===== src/rtl/exe_stage_mc.sv =====
// exe_stage_mc: ARM-subset execute stage with Val2 shifter, ALU, branch target, multi-cycle MUL,
// NZCV register and EXE/MEM pipeline register. Optional operand forwarding: FORWARDING_EN.
module exe_stage_mc #(
    parameter int DATA_W     = 32,
    parameter int IMM_W      = 24,
    parameter int REG_W      = 4,
    parameter int MUL_CYCLES = 4
) (
    input  logic              clk,
    input  logic              rst,
    input  logic              in_valid,
    output logic              in_ready,
    input  logic              flush,
    input  logic              mem_freeze,
    input  logic [3:0]        exe_cmd,
    input  logic              mul_en,
    input  logic              s_en,
    input  logic              mem_read_en_in,
    input  logic              mem_write_en_in,
    input  logic              wb_en_in,
    input  logic [DATA_W-1:0] pc,
    input  logic [DATA_W-1:0] val_rn,
    input  logic [DATA_W-1:0] val_rm,
    input  logic              imm,
    input  logic [11:0]       shift_operand,
    input  logic [IMM_W-1:0]  signed_imm,
    input  logic [REG_W-1:0]  dest_in,
`ifdef FORWARDING_EN
    input  logic [1:0]        sel_src1,
    input  logic [1:0]        sel_src2,
    input  logic [DATA_W-1:0] fwd_mem_val,
    input  logic [DATA_W-1:0] fwd_wb_val,
`endif
    output logic              out_valid,
    output logic              mem_read_en,
    output logic              mem_write_en,
    output logic              wb_en,
    output logic [DATA_W-1:0] alu_res,
    output logic [DATA_W-1:0] val_rm_out,
    output logic [DATA_W-1:0] br_addr,
    output logic [REG_W-1:0]  dest,
    output logic [3:0]        status_reg,
    output logic              busy
);

    localparam int CNT_W = $clog2(MUL_CYCLES + 1);

    localparam logic [3:0] CMD_MOV = 4'b0001;
    localparam logic [3:0] CMD_MVN = 4'b1001;
    localparam logic [3:0] CMD_ADD = 4'b0010;
    localparam logic [3:0] CMD_ADC = 4'b0011;
    localparam logic [3:0] CMD_SUB = 4'b0100;
    localparam logic [3:0] CMD_SBC = 4'b0101;
    localparam logic [3:0] CMD_AND = 4'b0110;
    localparam logic [3:0] CMD_ORR = 4'b0111;
    localparam logic [3:0] CMD_EOR = 4'b1000;

    typedef enum logic [1:0] {
        ST_IDLE = 2'b00,
        ST_MUL  = 2'b01,
        ST_DONE = 2'b10
    } state_t;

    function automatic logic [DATA_W-1:0] rotr(input logic [DATA_W-1:0] x, input logic [5:0] amt);
        logic [2*DATA_W-1:0] dbl;
        dbl = {x, x} >> (amt % DATA_W);
        return dbl[DATA_W-1:0];
    endfunction

`ifdef FORWARDING_EN
    function automatic logic [DATA_W-1:0] fwd_pick(input logic [1:0] sel, input logic [DATA_W-1:0] reg_v,
                                                   input logic [DATA_W-1:0] mem_v, input logic [DATA_W-1:0] wb_v);
        case (sel)
            2'b01:   return mem_v;
            2'b10:   return wb_v;
            default: return reg_v;
        endcase
    endfunction
`endif

    logic [DATA_W-1:0] w_src1;
    logic [DATA_W-1:0] w_src2;
    logic [DATA_W-1:0] w_val2;
    logic              w_sub_op;
    logic [DATA_W-1:0] w_b;
    logic              w_cin;
    logic [DATA_W:0]   w_sum;
    logic              w_ovf;
    logic [DATA_W-1:0] w_alu_res;
    logic [3:0]        w_alu_nzcv;
    logic              w_flag_upd;
    logic              w_is_arith;
    logic [DATA_W-1:0] w_off;
    logic [DATA_W-1:0] w_br;
    logic [DATA_W-1:0] w_mul_res;
    logic              w_accept;
    logic              w_mul_done;
    state_t            w_nxt_state;
    logic [CNT_W-1:0]  w_nxt_cnt;

    state_t            r_state;
    logic [CNT_W-1:0]  r_cnt;
    logic [3:0]        r_status;
    logic              r_out_valid;
    logic              r_mem_read;
    logic              r_mem_write;
    logic              r_wb;
    logic [DATA_W-1:0] r_alu_res;
    logic [DATA_W-1:0] r_val_rm;
    logic [DATA_W-1:0] r_br_addr;
    logic [REG_W-1:0]  r_dest;
    logic [DATA_W-1:0] r_mul_a;
    logic [DATA_W-1:0] r_mul_b;
    logic [DATA_W-1:0] r_mul_rm;
    logic [DATA_W-1:0] r_mul_br;
    logic [REG_W-1:0]  r_mul_dest;
    logic              r_mul_s;
    logic              r_mul_rd;
    logic              r_mul_wr;
    logic              r_mul_wb;

`ifdef FORWARDING_EN
    assign w_src1 = fwd_pick(sel_src1, val_rn, fwd_mem_val, fwd_wb_val);
    assign w_src2 = fwd_pick(sel_src2, val_rm, fwd_mem_val, fwd_wb_val);
`else
    assign w_src1 = val_rn;
    assign w_src2 = val_rm;
`endif

    assign busy       = (r_state != ST_IDLE);
    assign in_ready   = !busy && !mem_freeze;
    assign w_accept   = in_valid && in_ready && !flush;
    assign w_mul_done = (r_state == ST_DONE);

    // Val2 shifter: rotated immediate, load/store offset or shifted register
    always_comb begin
        w_val2 = {DATA_W{1'b0}};
        if (imm) begin
            w_val2 = rotr({{(DATA_W-8){1'b0}}, shift_operand[7:0]}, {1'b0, shift_operand[11:8], 1'b0});
        end else if (mem_read_en_in || mem_write_en_in) begin
            w_val2 = {{(DATA_W-12){1'b0}}, shift_operand};
        end else begin
            case (shift_operand[6:5])
                2'b00:   w_val2 = w_src2 << shift_operand[11:7];
                2'b01:   w_val2 = w_src2 >> shift_operand[11:7];
                2'b10:   w_val2 = $signed(w_src2) >>> shift_operand[11:7];
                2'b11:   w_val2 = rotr(w_src2, {1'b0, shift_operand[11:7]});
                default: w_val2 = w_src2;
            endcase
        end
    end

    // Subtraction is rn + ~val2 + 1, so C comes out directly as the no-borrow flag
    assign w_sub_op = (exe_cmd == CMD_SUB) || (exe_cmd == CMD_SBC);
    assign w_b      = w_sub_op ? ~w_val2 : w_val2;
    assign w_cin    = ((exe_cmd == CMD_ADC) || (exe_cmd == CMD_SBC)) ? r_status[1] : w_sub_op;
    assign w_sum    = {1'b0, w_src1} + {1'b0, w_b} + {{DATA_W{1'b0}}, w_cin};
    assign w_ovf    = (w_src1[DATA_W-1] == w_b[DATA_W-1]) && (w_sum[DATA_W-1] != w_src1[DATA_W-1]);

    // ALU result and candidate NZCV
    always_comb begin
        w_alu_res  = {DATA_W{1'b0}};
        w_flag_upd = 1'b1;
        w_is_arith = 1'b0;
        case (exe_cmd)
            CMD_MOV: w_alu_res = w_val2;
            CMD_MVN: w_alu_res = ~w_val2;
            CMD_ADD, CMD_ADC, CMD_SUB, CMD_SBC: begin
                w_alu_res  = w_sum[DATA_W-1:0];
                w_is_arith = 1'b1;
            end
            CMD_AND: w_alu_res = w_src1 & w_val2;
            CMD_ORR: w_alu_res = w_src1 | w_val2;
            CMD_EOR: w_alu_res = w_src1 ^ w_val2;
            default: w_flag_upd = 1'b0;
        endcase
        if (w_is_arith) begin
            w_alu_nzcv = {w_alu_res[DATA_W-1], (w_alu_res == {DATA_W{1'b0}}), w_sum[DATA_W], w_ovf};
        end else begin
            w_alu_nzcv = {w_alu_res[DATA_W-1], (w_alu_res == {DATA_W{1'b0}}), r_status[1:0]};
        end
    end

    assign w_off     = DATA_W'($signed(signed_imm));
    assign w_br      = pc + (w_off << 2'd2);
    assign w_mul_res = r_mul_a * r_mul_b;

    // Multiply FSM state and down-counter
    always_ff @(posedge clk or negedge rst) begin
        if (!rst) begin
            r_state <= ST_IDLE;
            r_cnt   <= {CNT_W{1'b0}};
        end else begin
            r_state <= w_nxt_state;
            r_cnt   <= w_nxt_cnt;
        end
    end

    // Multiply FSM next state; DONE waits for the freeze to lift before retiring
    always_comb begin
        w_nxt_state = r_state;
        w_nxt_cnt   = r_cnt;
        case (r_state)
            ST_IDLE: begin
                if (w_accept && mul_en) begin
                    w_nxt_state = ST_MUL;
                    w_nxt_cnt   = CNT_W'(MUL_CYCLES - 1);
                end else begin
                    w_nxt_state = ST_IDLE;
                end
            end
            ST_MUL: begin
                w_nxt_cnt = r_cnt - CNT_W'(1);
                if (r_cnt == CNT_W'(1)) begin
                    w_nxt_state = ST_DONE;
                end else begin
                    w_nxt_state = ST_MUL;
                end
            end
            ST_DONE: begin
                if (mem_freeze) begin
                    w_nxt_state = ST_DONE;
                end else begin
                    w_nxt_state = ST_IDLE;
                end
            end
            default: w_nxt_state = ST_IDLE;
        endcase
        if (flush) begin
            w_nxt_state = ST_IDLE;
            w_nxt_cnt   = {CNT_W{1'b0}};
        end else begin
            w_nxt_cnt = w_nxt_cnt;
        end
    end

    // Multiply operand and sideband capture at accept
    always_ff @(posedge clk or negedge rst) begin
        if (!rst) begin
            r_mul_a    <= {DATA_W{1'b0}};
            r_mul_b    <= {DATA_W{1'b0}};
            r_mul_rm   <= {DATA_W{1'b0}};
            r_mul_br   <= {DATA_W{1'b0}};
            r_mul_dest <= {REG_W{1'b0}};
            r_mul_s    <= 1'b0;
            r_mul_rd   <= 1'b0;
            r_mul_wr   <= 1'b0;
            r_mul_wb   <= 1'b0;
        end else if (w_accept && mul_en) begin
            r_mul_a    <= w_src1;
            r_mul_b    <= w_src2;
            r_mul_rm   <= w_src2;
            r_mul_br   <= w_br;
            r_mul_dest <= dest_in;
            r_mul_s    <= s_en;
            r_mul_rd   <= mem_read_en_in;
            r_mul_wr   <= mem_write_en_in;
            r_mul_wb   <= wb_en_in;
        end
    end

    // EXE/MEM pipeline register: flush > freeze > MUL retire > single-cycle op > bubble
    always_ff @(posedge clk or negedge rst) begin
        if (!rst) begin
            r_out_valid <= 1'b0;
            r_mem_read  <= 1'b0;
            r_mem_write <= 1'b0;
            r_wb        <= 1'b0;
            r_alu_res   <= {DATA_W{1'b0}};
            r_val_rm    <= {DATA_W{1'b0}};
            r_br_addr   <= {DATA_W{1'b0}};
            r_dest      <= {REG_W{1'b0}};
        end else if (flush) begin
            r_out_valid <= 1'b0;
            r_mem_read  <= 1'b0;
            r_mem_write <= 1'b0;
            r_wb        <= 1'b0;
        end else if (mem_freeze) begin
            r_out_valid <= r_out_valid;
        end else if (w_mul_done) begin
            r_out_valid <= 1'b1;
            r_mem_read  <= r_mul_rd;
            r_mem_write <= r_mul_wr;
            r_wb        <= r_mul_wb;
            r_alu_res   <= w_mul_res;
            r_val_rm    <= r_mul_rm;
            r_br_addr   <= r_mul_br;
            r_dest      <= r_mul_dest;
        end else if (w_accept && !mul_en) begin
            r_out_valid <= 1'b1;
            r_mem_read  <= mem_read_en_in;
            r_mem_write <= mem_write_en_in;
            r_wb        <= wb_en_in;
            r_alu_res   <= w_alu_res;
            r_val_rm    <= w_src2;
            r_br_addr   <= w_br;
            r_dest      <= dest_in;
        end else begin
            r_out_valid <= 1'b0;
            r_mem_read  <= 1'b0;
            r_mem_write <= 1'b0;
            r_wb        <= 1'b0;
        end
    end

    // NZCV register; MUL only touches N and Z
    always_ff @(posedge clk or negedge rst) begin
        if (!rst) begin
            r_status <= 4'b0000;
        end else if (flush || mem_freeze) begin
            r_status <= r_status;
        end else if (w_mul_done && r_mul_s) begin
            r_status <= {w_mul_res[DATA_W-1], (w_mul_res == {DATA_W{1'b0}}), r_status[1:0]};
        end else if (w_accept && !mul_en && s_en && w_flag_upd) begin
            r_status <= w_alu_nzcv;
        end
    end

    assign out_valid    = r_out_valid;
    assign mem_read_en  = r_mem_read;
    assign mem_write_en = r_mem_write;
    assign wb_en        = r_wb;
    assign alu_res      = r_alu_res;
    assign val_rm_out   = r_val_rm;
    assign br_addr      = r_br_addr;
    assign dest         = r_dest;
    assign status_reg   = r_status;

endmodule


===== config.mk =====
export PLATFORM = ihp-sg13g2
export DESIGN_NAME = exe_stage_mc
export DESIGN_NICKNAME = d
export VERILOG_FILES = /design/src/rtl/exe_stage_mc.sv
export SDC_FILE = /design/constraint.sdc
export NUM_CORES = 2
export LEC_CHECK = 0
export CORE_MARGIN = 24
export CORE_UTILIZATION = 55
export CTS_BUF_LIST = sg13g2_buf_8
export DETAILED_ROUTE_END_ITERATION = 6
export DONT_BUFFER_PORTS = 1
export PLACE_DENSITY_LB_ADDON = 0.3
export SETUP_SLACK_MARGIN = 0.5
export SLEW_MARGIN = 10
export SYNTH_ARGS = -nofsm -noshare
export SYNTH_HDL_FRONTEND = slang
export SYNTH_SLANG_ARGS = --single-unit

===== constraint.sdc =====
create_clock -name clk -period 8.2 [get_ports clk]
set_input_delay 0 -clock clk [delete_from_list [all_inputs] [get_ports clk]]
set_output_delay 0 -clock clk [all_outputs]
set_load 0.03 [all_outputs]

[After elaboration in Yosys (flattened, before gate mapping)]
Index checks and enable logic that the tools add are counted.
Operators by class
  add/sub/neg operators: 4
  multiply operators: 1
  equal/unequal tests: 19
  shift operators: 5
  multiplexer cells: 43
  bitwise logic cells: 8
  reduce and logical (&&, ||, !) cells: 31
Operator list (count)
  $mux 32: 9
  $pmux 32 s6: 1
  $pmux 32 s4: 1
  $logic_not 32->1: 2
  $shr 64x5->32: 1
  $shr 40x5->32: 1
  $add 32x32->33: 1
  $add 33x1->33: 1
  $add 32x32->32: 1
  $and 32x32->32: 1
  $mul 32x32->32: 1
  $not 32->32: 1
  $or 32x32->32: 1
  $shl 32x5->32: 1
  $shr 32x5->32: 1
  $sshr 32x5->32: 1
  $xor 32x32->32: 1
  $mux 1: 20
  $eq 4x3->1 const B: 4
  $mux 4: 4
  $logic_and 1x1->1: 9
  $reduce_or 9->1: 1
  $eq 4x2->1 const B: 2
  $eq 4x4->1 const B: 2
  other kinds (23): 43
Storage, ports and cells
  bits in registers: 217
  word-level logic and storage cells: 131

[Logic depth before layout (Yosys ltp)]
  word-level depth: 13
  gate-level depth with buffers: 36

[Worst setup path before layout]
No wires, ideal clock.
  path type: reg2reg
  start: register, netlist name r_mul_rm[3]
  end: register r_status[2], in the netlist status_reg[2]
  library setup time: 116 ps
  arrival: 3994 ps
  required time: 8084 ps
  setup slack: 4090 ps
  cell stages (with the launch flop): 32
  period minus slack after synthesis: 4110 ps
  cell sequence: dfrbpq_1 -> buf_16 -> buf_16 -> nand4_1 -> a21oi_2 -> xor2_1 -> xnor2_1 -> xnor2_1 -> mux2_1 -> nor4_1 -> buf_2 -> a21oi_1 -> or2_1 -> xnor2_1 -> nand3_1 -> and3_1 -> nor4_2 -> or4_1 -> buf_2 -> nand3_1 -> a221oi_1 -> buf_2 -> nor3_2 -> a22oi_1 -> buf_4 -> o21ai_1 -> xnor2_1 -> nor4_2 -> and4_1 -> nand4_1 -> nor4_1 -> or3_1
RTL lines
  end signal, assigned: line 311  | r_status <= r_status;
  end signal, assigned: line 313  | r_status <= {w_mul_res[DATA_W-1], (w_mul_res == {DATA_W{1'b0}}), r_status[1:0]};
  end signal, assigned: line 315  | r_status <= w_alu_nzcv;
  end, declared: line 103  | logic [3:0] r_status;

[Final worst setup path]
  start: register r_mul_a[8]
  end: register r_status[2], in the netlist status_reg[2]
On the way
  cells in the longest elaborated chain, start to end: 3
Ends and longest elaborated chain
  start, declared: line 112  | logic [DATA_W-1:0] r_mul_a;
  start signal, assigned: line 240  | r_mul_a <= {DATA_W{1'b0}};
  start signal, assigned: line 250  | r_mul_a <= w_src1;
  $mul 32x32->32: line 186  | assign w_mul_res = r_mul_a * r_mul_b;
  $logic_not 32->1: line 313
  $mux 4: line 312  | end else if (w_mul_done && r_mul_s) begin
Every way passes these cells.
A chain may end at the register's enable or synchronous reset.

==> flow_summary.toml <==
[outcome]
status = "complete, but fails checks"
violations = "negative hold slack"

[routing]
routed.top_layer = "Metal5"
drc = 0
vias_per_cell = 6.89
wl_per_cell_um = 30.4
wl_metal3_um = 83700
dr_total_vias = 42400
wl_metal2_um = 88000
wl_um = 187000
drtPass1Iterations = 5
drtAntennaViolNets = 0
drt-initial-drc-count = 2977
dr_wl_metal4_um = 14300

[synth]
synth.avg_cell_area_sq_um = 11.9
synthFlopType = "dfrbpq_1"
synth_comb_area_leader = "simple AND/OR/NAND/NOR gates"
ys_seq_area_share_pct = 14.4
ys_types = 35
ys_ff_latch = 217
synth_compound_area_share_pct = 18.2
synth_xor_area_share_pct = 21.1
syn_area_sq_um = 73900
synth.mux.area_fraction_pct = 9.54
ys.warnings.count = 1
postSynthCellCount = 6216
synth-simple-area-share_pct = 27.5
syn_nets = 6367

[grt]
antenna_found_initial = 0
grt_pass1_vias = 39100
overflow = 0
grt_util_all_layers_pct = 13.5
grt_pass1_wl_um = 276000
grt_max_degree = 86

[placement]
globalplace.congestion = 0.557
dp_hpwl_um = 149000
dpl_cell_area_sq_um = 70600
port_buffers = 0
dp.cells = 5916

[floorplanning]
initial_core_util_pct = 55.6
taps = 0
die_area_sq_um = 172000
die_w_um = 415
chipHeight_um = 415
io_pins = 261
rows = 96
fp.coreArea_sq_um = 133000

[critical_path]
cp.required_ps = 8390
worst_setup_path_end_kind = "register"
critPathMaxFanout = 8
crit_top_cell = "xnor2_1"
crit_path_top_delay_cell = "a221oi_1"
slowest_delay_ps = 480
crit_path_start_kind = "register"
cp.arrival_ps = 5910
path_class = "register to register"

[timing]
min_period_over_period_pct = 69.8
max_freq_ghz = 0.175
finalClockSkew_ps = 22.1
tns_ps = 0
setup_viol = 0
min_period_ps = 5720
relSlewSlack_pct = 72.3
drv_fanout = 0
drv_slew = 0
rsz0062_at_grt = "no"
hold_viol = 76
whs_ps = -145
worst_pin_slew_ps = 694

[clock_tree]
clkTransAtPathRegs_ps = 40
clockBufferDepth = 3
clock-sinks = 217
cts_tree = "done"
cts_htree_levels = 2
clk_latency_ps = 310
clockRootBuffer = "buf_8"
cts_made_buffers = 33

[finish]
nets = 6273
final_cell_mix = "1,003 x nand2_1, 823 x xnor2_1, 616 x o21ai_1"
final_common_cell = "nand2_1"
drive_above_1_share_pct = 0.767
final_area_sq_um = 74200
area_growth_syn_to_layout_pct = 0.349
stdcell_count = 6157

[hold_path]
hold_path_class = "primary input to asynchronous set/reset pin"

[job]
max_cap_viol_count = 0
-- critical path, delay by kind of cell (launching register included) --
| family | cells | cell delay [ps] |
|---|---|---|
| flops | 1 | 330 |
| compound gates | 6 | 1190 |
| mux | 1 | 190 |
| simple gates | 8 | 1310 |
| buf+inv | 4 | 930 |
| xor+xnor | 9 | 1630 |
-- layer usage --
metal | vias to the layer above | GRT usage (%)
Metal1 | 20800 | -
Metal2 | 19700 | 31.6
Metal3 | 1898 | 22.1
Metal4 | 81 | 0.913
Metal5 | - | 0.140
-- logic make-up after synthesis --
kind of cell,after synthesis
AOI/OAI and AO/OA,1360
muxes,296
and+or+nand+nor,2455
buffers and inverters,816
DFF,217
xor gates and xnor gates,1072
-- cells in the mapped netlist (all sizes together), types with 80 or more instances --
| cell type | instances | area, sq um |
|---|---|---|
| nor2 | 467 | 3390 |
| o21ai | 616 | 5590 |
| and2 | 214 | 1940 |
| xor2 | 249 | 3610 |
| a22oi | 140 | 1520 |
| nand4 | 95 | 1030 |
| mux4 | 84 | 3200 |
| mux2 | 212 | 3850 |
| nand2b | 103 | 934 |
| or2 | 154 | 1400 |
| dfrbpq | 217 | 10600 |
| a21o | 117 | 1490 |
| a21oi | 407 | 3710 |
| nand2 | 1006 | 7310 |
| a221oi | 80 | 1160 |
| nand3 | 120 | 1090 |
| xnor2 | 823 | 11900 |
| inv | 127 | 691 |
| buf | 689 | 6160 |
-- repair_timing --
action                                 4_1_cts  5_1_grt
endpoints found under the hold margin      210        0
setup buffers                                0        0
resized for setup                            0        0
hold buffers                               149        0
-- worst paths after layout --
path | to | slack [ps] | cells past startpoint | start
max | status_reg[2]$_DFFE_PN0P_ | 2480 | 28 | r_mul_a[8]$_DFFE_PN0P_
min | r_mul_a[10]$_DFFE_PN0P_ | -150 | 0 | rst
max reg2reg | status_reg[2]$_DFFE_PN0P_ | 2480 | 28 | r_mul_a[8]$_DFFE_PN0P_
min reg2reg | r_mul_br[7]$_DFFE_PN0P_ | 290 | 2 | r_mul_br[7]$_DFFE_PN0P_
max in group asynchronous | r_mul_dest[0]$_DFFE_PN0P_ | 6540 | 7 | rst
min in group clk | br_addr[30]$_DFFE_PN0P_ | 30 | 5 | pc[29]
-- metrics by stage --
stage | util, % | worst slack, ps | hold WS (ps)
3_3_place_gp | 53.1 | 2770 | 63.3
4_1_cts | 55.6 | 2590 | 5.05
6_report | 55.8 | 2480 | -145
3_5_place_dp | 53.1 | 2610 | 67.5
2_1_floorplan | - | 4090 | 93.5
5_1_grt | 55.7 | 1960 | 15.5
-- final cells by class --
type / instances / area (sq um)
fillers: 7759 / 58700
multi-input cells: 5183 / 56400
flip-flops and latches: 217 / 10600
repair buffers: 560 / 5420
clock buffers: 34 / 802
inverters: 127 / 691
diodes: 33 / 180
clock inverters: 3 / 18.1
Power is not shown: default switching activity piles up to over one toggle a cycle in this logic, so the estimate is an artifact.
